==> config.mk <==
export PLATFORM = ihp-sg13g2
export DESIGN_NAME = fir_mem_engine
export DESIGN_NICKNAME = d
export VERILOG_FILES = /design/src/rtl/fir_mem_engine.sv
export SDC_FILE = /design/constraint.sdc
export NUM_CORES = 2
export LEC_CHECK = 0
export ABC_AREA = 1
export BUFFER_PORTS_ARGS = -buffer_cell sg13g2_buf_2
export CAP_MARGIN = 20
export CELL_PAD_IN_SITES_DETAIL_PLACEMENT = 0
export CELL_PAD_IN_SITES_GLOBAL_PLACEMENT = 2
export CORE_UTILIZATION = 25
export DETAILED_ROUTE_END_ITERATION = 8
export GPL_TIMING_DRIVEN = 0
export PLACE_DENSITY = 0.61
export SETUP_SLACK_MARGIN = 0.3
export SLEW_MARGIN = 30
export SYNTH_ARGS = -nofsm -noshare
export SYNTH_HDL_FRONTEND = slang
export SYNTH_SLANG_ARGS = --single-unit
==> constraint.sdc <==
create_clock -name clk_clk -period 11.4 [get_ports clk_clk]
set_input_delay 2.28 -clock clk_clk [delete_from_list [all_inputs] [get_ports clk_clk]]
set_output_delay 2.28 -clock clk_clk [all_outputs]
set_load 0.02 [all_outputs]
==> src/rtl/fir_mem_engine.sv <==
// fir_mem_engine: fabric-side FIR engine on the fir_memory s2 port.
// Loads T coefficients into local registers. For each output n it reads the
// needed samples newest-first and accumulates h[k]*x[n-k], then writes y[n]
// back to memory. A done pulse follows the last write.
module fir_mem_engine #(
    parameter int MAX_TAPS = 32,
    parameter int RD_LAT   = 1,
    parameter int ACC_W    = 40
) (
    input  logic        clk_clk,
    input  logic        reset_reset_n,
    input  logic        start,
    input  logic [13:0] coef_base,
    input  logic [13:0] src_base,
    input  logic [13:0] dst_base,
    input  logic [5:0]  num_taps,
    input  logic [13:0] num_samples,
    output logic        busy,
    output logic        done,
    output logic        error,
    output logic [13:0] s2_address,
    output logic        s2_chipselect,
    output logic        s2_clken,
    output logic        s2_write,
    output logic [63:0] s2_writedata,
    output logic [7:0]  s2_byteenable,
    input  logic [63:0] s2_readdata
);

    localparam int         IDX_W = (MAX_TAPS > 1) ? $clog2(MAX_TAPS) : 1;
    localparam logic [6:0] MAX_T = 7'(MAX_TAPS);

    typedef enum logic [2:0] {
        S_IDLE   = 3'd0,
        S_LOAD   = 3'd1,
        S_MAC    = 3'd2,
        S_WRITE  = 3'd3,
        S_FINISH = 3'd4
    } state_t;

    // s2 bus protocol: s2 is a fixed-latency slave with no wait request.
    // A cycle with chipselect=1/write=0 is a read whose data is on s2_readdata
    // exactly RD_LAT cycles later; chipselect=1/write=1 commits writedata in
    // that same cycle. chipselect is 0 in every cycle without an access.

    state_t                  r_state;
    state_t                  w_state_nxt;

    // Job parameters, frozen at accept
    logic [13:0]             r_coef_base;
    logic [13:0]             r_src_base;
    logic [13:0]             r_dst_base;
    logic [13:0]             r_n_total;
    logic [5:0]              r_taps;

    // Sequencing counters
    logic [13:0]             r_n;
    logic [5:0]              r_iss_cnt;
    logic [5:0]              r_ret_cnt;
    logic [RD_LAT-1:0]       r_rd_pipe;

    // Datapath
    logic signed [ACC_W-1:0] r_acc;
    logic signed [15:0]      r_coef [MAX_TAPS];

    // Registered outputs
    logic                    r_busy;
    logic                    r_done;
    logic                    r_error;
    logic                    r_cs;
    logic                    r_wr;
    logic [13:0]             r_addr;
    logic [63:0]             r_wdata;

    // Combinational next values
    logic                    w_accept;
    logic                    w_bad_taps;
    logic                    w_go_run;
    logic                    w_issued;
    logic                    w_ret;
    logic [14:0]             w_n_p1;
    logic [5:0]              w_kn;
    logic                    w_last_coef;
    logic                    w_last_mac;
    logic                    w_last_n;
    logic signed [15:0]      w_h;
    logic signed [15:0]      w_x;
    logic signed [31:0]      w_prod;
    logic signed [ACC_W-1:0] w_acc_nxt;
    logic                    w_cs_nxt;
    logic                    w_wr_nxt;
    logic [13:0]             w_addr_nxt;
    logic [63:0]             w_wdata_nxt;
    logic [5:0]              w_iss_nxt;
    logic [5:0]              w_ret_nxt;
    logic [13:0]             w_n_nxt;
    logic                    w_acc_clr;
    logic                    w_done_nxt;
    logic                    w_err_nxt;
    logic                    w_busy_nxt;
    logic                    w_unused;

    assign w_accept    = (r_state == S_IDLE) && start;
    assign w_bad_taps  = (num_taps == 6'd0) || ({1'b0, num_taps} > MAX_T);
    assign w_go_run    = w_accept && !w_bad_taps && (num_samples != 14'd0);

    // A read leaves the pipe RD_LAT cycles after issue; returns are in order
    assign w_issued    = r_cs && !r_wr;
    assign w_ret       = r_rd_pipe[RD_LAT-1];

    // Kn = min(n+1, T): number of taps that touch non-negative sample indices
    assign w_n_p1      = {1'b0, r_n} + 15'd1;
    assign w_kn        = (w_n_p1 >= {9'd0, r_taps}) ? r_taps : w_n_p1[5:0];

    assign w_last_coef = w_ret && (r_ret_cnt == r_taps - 6'd1);
    assign w_last_mac  = w_ret && (r_ret_cnt == w_kn - 6'd1);
    assign w_last_n    = ((r_n + 14'd1) == r_n_total);

    // Return k of output n pairs with h[k], since samples are read newest-first
    assign w_h         = r_coef[r_ret_cnt[IDX_W-1:0]];
    assign w_x         = s2_readdata[15:0];
    assign w_prod      = 32'(w_h) * 32'(w_x);
    assign w_acc_nxt   = w_ret ? (r_acc + ACC_W'(w_prod)) : r_acc;

    assign w_unused    = ^s2_readdata[63:16];

    assign busy          = r_busy;
    assign done          = r_done;
    assign error         = r_error;
    assign s2_address    = r_addr;
    assign s2_chipselect = r_cs;
    assign s2_clken      = r_busy;
    assign s2_write      = r_wr;
    assign s2_writedata  = r_wdata;
    assign s2_byteenable = 8'hFF;

    // State register
    always_ff @(posedge clk_clk or negedge reset_reset_n) begin
        if (!reset_reset_n) begin
            r_state <= S_IDLE;
        end else begin
            r_state <= w_state_nxt;
        end
    end

    // Next-state decision
    always_comb begin
        w_state_nxt = r_state;
        case (r_state)
            S_IDLE:   if (w_go_run) w_state_nxt = S_LOAD;
            S_LOAD:   if (w_last_coef) w_state_nxt = S_MAC;
            S_MAC:    if (w_last_mac) w_state_nxt = S_WRITE;
            S_WRITE:  w_state_nxt = w_last_n ? S_FINISH : S_MAC;
            S_FINISH: w_state_nxt = S_IDLE;
            default:  w_state_nxt = S_IDLE;
        endcase
    end

    // Next values of bus strobes, status flags and counters; the first access
    // of each phase is set up on the edge that enters it so it starts at once
    always_comb begin
        w_cs_nxt    = 1'b0;
        w_wr_nxt    = 1'b0;
        w_addr_nxt  = r_addr;
        w_wdata_nxt = r_wdata;
        w_iss_nxt   = r_iss_cnt;
        w_ret_nxt   = w_ret ? (r_ret_cnt + 6'd1) : r_ret_cnt;
        w_n_nxt     = r_n;
        w_acc_clr   = 1'b0;
        w_done_nxt  = 1'b0;
        w_err_nxt   = r_error;
        w_busy_nxt  = (w_state_nxt != S_IDLE);
        case (r_state)
            S_IDLE: begin
                if (w_accept) begin
                    w_err_nxt  = w_bad_taps;
                    w_done_nxt = !w_go_run;
                end
                if (w_go_run) begin
                    w_cs_nxt   = 1'b1;
                    w_addr_nxt = coef_base;
                    w_iss_nxt  = 6'd1;
                    w_ret_nxt  = 6'd0;
                    w_n_nxt    = 14'd0;
                end
            end
            S_LOAD: begin
                if (w_last_coef) begin
                    w_cs_nxt   = 1'b1;
                    w_addr_nxt = r_src_base;
                    w_iss_nxt  = 6'd1;
                    w_ret_nxt  = 6'd0;
                    w_acc_clr  = 1'b1;
                end else if (r_iss_cnt < r_taps) begin
                    w_cs_nxt   = 1'b1;
                    w_addr_nxt = r_coef_base + 14'(r_iss_cnt);
                    w_iss_nxt  = r_iss_cnt + 6'd1;
                end
            end
            S_MAC: begin
                if (w_last_mac) begin
                    w_cs_nxt    = 1'b1;
                    w_wr_nxt    = 1'b1;
                    w_addr_nxt  = r_dst_base + r_n;
                    w_wdata_nxt = 64'(w_acc_nxt);
                end else if (r_iss_cnt < w_kn) begin
                    w_cs_nxt   = 1'b1;
                    w_addr_nxt = r_src_base + r_n - 14'(r_iss_cnt);
                    w_iss_nxt  = r_iss_cnt + 6'd1;
                end
            end
            S_WRITE: begin
                w_n_nxt = r_n + 14'd1;
                if (!w_last_n) begin
                    w_cs_nxt   = 1'b1;
                    w_addr_nxt = r_src_base + r_n + 14'd1;
                    w_iss_nxt  = 6'd1;
                    w_ret_nxt  = 6'd0;
                    w_acc_clr  = 1'b1;
                end
            end
            S_FINISH: begin
                w_done_nxt = 1'b1;
            end
            default: ;
        endcase
    end

    // Output, status and sequencing registers
    always_ff @(posedge clk_clk or negedge reset_reset_n) begin
        if (!reset_reset_n) begin
            r_busy      <= 1'b0;
            r_done      <= 1'b0;
            r_error     <= 1'b0;
            r_cs        <= 1'b0;
            r_wr        <= 1'b0;
            r_addr      <= 14'd0;
            r_wdata     <= 64'd0;
            r_iss_cnt   <= 6'd0;
            r_ret_cnt   <= 6'd0;
            r_n         <= 14'd0;
            r_rd_pipe   <= '0;
            r_coef_base <= 14'd0;
            r_src_base  <= 14'd0;
            r_dst_base  <= 14'd0;
            r_n_total   <= 14'd0;
            r_taps      <= 6'd0;
        end else begin
            r_busy    <= w_busy_nxt;
            r_done    <= w_done_nxt;
            r_error   <= w_err_nxt;
            r_cs      <= w_cs_nxt;
            r_wr      <= w_wr_nxt;
            r_addr    <= w_addr_nxt;
            r_wdata   <= w_wdata_nxt;
            r_iss_cnt <= w_iss_nxt;
            r_ret_cnt <= w_ret_nxt;
            r_n       <= w_n_nxt;
            r_rd_pipe <= (r_rd_pipe << 1) | RD_LAT'(w_issued);
            if (w_accept) begin
                r_coef_base <= coef_base;
                r_src_base  <= src_base;
                r_dst_base  <= dst_base;
                r_n_total   <= num_samples;
                r_taps      <= num_taps;
            end
        end
    end

    // Accumulator: cleared when an output's first read is issued
    always_ff @(posedge clk_clk or negedge reset_reset_n) begin
        if (!reset_reset_n) begin
            r_acc <= '0;
        end else if (w_acc_clr) begin
            r_acc <= '0;
        end else if (r_state == S_MAC) begin
            r_acc <= w_acc_nxt;
        end
    end

    // Coefficient capture as each LOAD read returns
    always_ff @(posedge clk_clk) begin
        if ((r_state == S_LOAD) && w_ret) begin
            r_coef[r_ret_cnt[IDX_W-1:0]] <= w_x;
        end
    end

endmodule

==> impl_metrics.ini <==
[worst_setup_path]
ff2ff_path_depth = 62
cp_max_fo = 8
arrival_ns = 10.40
worst_setup_path_end_kind = register
worstSetupPathType = register to register
start_kind = register
rrSetupSlack_ns = 1.26
required_ns = 11.66
cp_common_cell = nand2_2
max_stage_delay_ns = 0.44
critical_path.slowest_cell = buf_1

[sta]
setup-tns-final_ns = 0
setup_violations = 0
slew_headroom_pct = 69.6
rsz0062_at_grt = false
fin_crit_sh_pct = 89.0
timing_worst_slew_pin_value_ns = 0.762
finalCriticalPeriod_ns = 10.14
fmaxAchievable_mhz = 98.6
fin_skew_ns = 0.0330
final_hold_viol_count = 0
drv_fanout = 1
worst_slack_ns = 1.26
drv_slew = 0

[die]
die_area_mm2 = 0.395
core_mm2 = 0.350
num_io_pins = 221
die_h_um = 628
dieWidth_um = 628
rows = 156
initial_core_util_pct = 25.2
tapCellCount = 0

[logic_synthesis]
synth_seq_area_share_pct = 39.1
yosys.cell_types.count = 41
synth.area.top_cells = dfrbpq_1 (39%), nand2_1 (10%), o21ai_1 (7.3%)
syn_area_mm2 = 0.0880
synth_area_per_cell_um2 = 13.9
syn-instance-count = 6334
yosysMostFrequentCell = nand2_1
yosys-top-cells-count = nand2_1 (1258), o21ai_1 (707), dfrbpq_1 (703), nor2_1 (519), xnor2_1 (422)
synth-main-ff-cell = dfrbpq_1
yosys.area.top_type = dfrbpq_1
synth_warnings = 1
ys_ff_latch = 703
netlist.area_leader.share_pct = 39.1

[global_route]
grt-ovfl-total = 0
grt_first_pass_wirelength_um = 410000
grt_pass1_vias = 45000
grt_use_metal2_pct = 22.1
antenna_found_initial = 8
grtUsagemetal4_pct = 0.341
top_usage_layer = Metal2
grt_max_degree = 17
grtUsagemetal3_pct = 16.6
gr-usage-all-layers_pct = 9.65

[placed_design]
pre_cts_ws_ns = 0.197
dp.cells = 7363
gp_congestion = 0.455
dpl-instance-area_mm2 = 0.0958
dp_hpwl_um = 247000
port_buffers = 152

[clock_network]
clockRootBuffer = buf_16
cts_hold_buf = 0
clk_latency_ns = 0.39
clkTransAtPathRegs_ns = 0.03
cts_tree = built
post_cts.repair.setup_buffers = 0
cts_sinks = 703
cts_buffers = 105
clk_path_buf_depth = 3
h-tree-depth = 4

[power]
power.leakage_nw = 16000
power_per_cell_area_mw_per_mm2 = 106
peakVddDrop_v = 0.00940

[status]
violations = max-fanout violations
outcome = finished with violations

[cells_and_area]
final_nets = 7599
fillers = 24100
area_growth_pct = 14.6
n_antenna_cell = 0
drive_above_1_share_pct = 7.66
post-route-cell-area_mm2 = 0.101
finalNonFillerCells = 7477

[detailed_routing]
avgRoutedWirePerCell_um = 40.5
vias = 45100
antenna_left = 0
firstDrtPassIters = 5
drc_errors = 0
drtIter0Drc = 2928
via_per_inst = 6.03
drt-total-wl_um = 303000

[min_path]
whs_path_depth = 2
min_path_type = register to register

[flow_run]
drv_cap = 0
-- metal layers --
metal   vias to the layer above  routed length [um]
Metal4                       36               11400
Metal1                    22800                   -
Metal2                    21200              150000
Metal5                        -                 559
Metal3                     1012              141000
-- cell type report --
| cell class | instances | area, um^2 | share of cell area (%) |
|---|---|---|---|
| multi-input cells | 4717 | 45400 | 44.9 |
| flip-flops and latches | 703 | 34400 | 34.1 |
| plain buffers | 494 | 5820 | 5.77 |
| clock inverters | 1 | 5.44 | 0.00539 |
| repair buffers | 510 | 4000 | 3.96 |
| inverters | 419 | 2420 | 2.39 |
| tie cells | 520 | 3770 | 3.74 |
| clock buffers | 113 | 5130 | 5.08 |
-- path summary, 6_finish.rpt --
path	from	end
setup / recovery	r_ret_cnt[0]	s2_writedata[39]
hold / removal	r_coef[13][1]	r_coef[13][1]
setup reg to reg	r_ret_cnt[0]	s2_writedata[39]
hold reg to reg	r_coef[13][1]	r_coef[13][1]
max in group asynchronous	reset_reset_n	s2_writedata[28]
min in group asynchronous	reset_reset_n	r_acc[9]
-- logic make-up (layout without fill, tap and decap cells) --
kind of cell           Yosys count  after routing  synth area share, %
multiplexers                    35             35                0.721
other                            1            520              0.00824
XOR/XNOR                       767            767                 12.6
flip-flops                     703            703                 39.1
AO/OA/AOI/OAI                 1443           1443                 15.8
buffers and inverters          913           1537                 9.36
AND/OR/NAND/NOR               2472           2472                 22.4
-- power breakdown --
| group | total [mW] | switching (mW) | internal, mW |
|---|---|---|---|
| Combinational | 5.37 | 3.15 | 2.23 |
| Clock | 2.29 | 0.833 | 1.44 |
| Sequential | 3.01 | 0 | 3.01 |
-- stage by stage --
| step | utilization [%] | power, mW | hold WS (ns) |
|---|---|---|---|
| final | 28.9 | 10.7 | 0.285 |
| after CTS | 28.9 | 10.7 | 0.288 |
| after global routing | 28.9 | 11.4 | 0.296 |
| after detailed placement | 27.4 | 8.46 | 0.280 |
| after floorplan | - | 7.43 | 0.266 |
| after global placement | 26.7 | 8.43 | 0.277 |
-- what timing repair did --
action | CTS | global route
resized for setup | 1 | 10
endpoints found under the setup margin | 8 | 28
pin swaps | 0 | 0
-- critical path, delay by kind of cell (launching register included) --
family	cells	cell delay, ns
AOI/OAI and AO/OA	2	0.54
xor gates and xnor gates	10	1.69
buffers and inverters	21	5.29
DFF	1	0.20
and+or+nand+nor	29	2.23
-- cells in the final DEF (no fill, tap or decap), types with 5 or more instances in the layout --
master / instances
xnor2_1: 422
nor2_1: 519
nand3_1: 139
a21oi_1: 389
buf_2: 184
or2_1: 8
nand2b_1: 95
nand4_1: 14
nand3b_1: 10
inv_1: 392
a21o_1: 82
nor2b_2: 5
xor2_1: 345
o21ai_1: 707
a22oi_1: 253
inv_2: 15
buf_8: 62
mux2_1: 35
nor3_1: 39
inv_4: 10
nor2_2: 12
tiehi: 520
nor2b_1: 168
nor4_2: 10
nand2_2: 95
dfrbpq_1: 703
buf_1: 705
buf_16: 139
buf_4: 26
nand2_1: 1258
nand2b_2: 5
and2_1: 80
a221oi_1: 9
nor4_1: 8
-- sequential cells by signal (all words and copies together) (netlist names) --
| name | count |
|---|---|
| r_dst_base | 14 |
| r_rd_pipe | 1 |
| r_iss_cnt | 6 |
| r_coef | 512 |
| r_n | 14 |
| r_taps | 6 |
| busy | 1 |
| s2_write | 1 |
| r_ret_cnt | 6 |
| s2_chipselect | 1 |
| r_n_total | 14 |
| r_coef_base | 14 |
| r_src_base | 14 |
| r_state | 3 |
| error | 1 |
| r_acc | 40 |
| s2_writedata | 40 |
| s2_address | 14 |
| done | 1 |
Power figures use the tool's default switching activity.
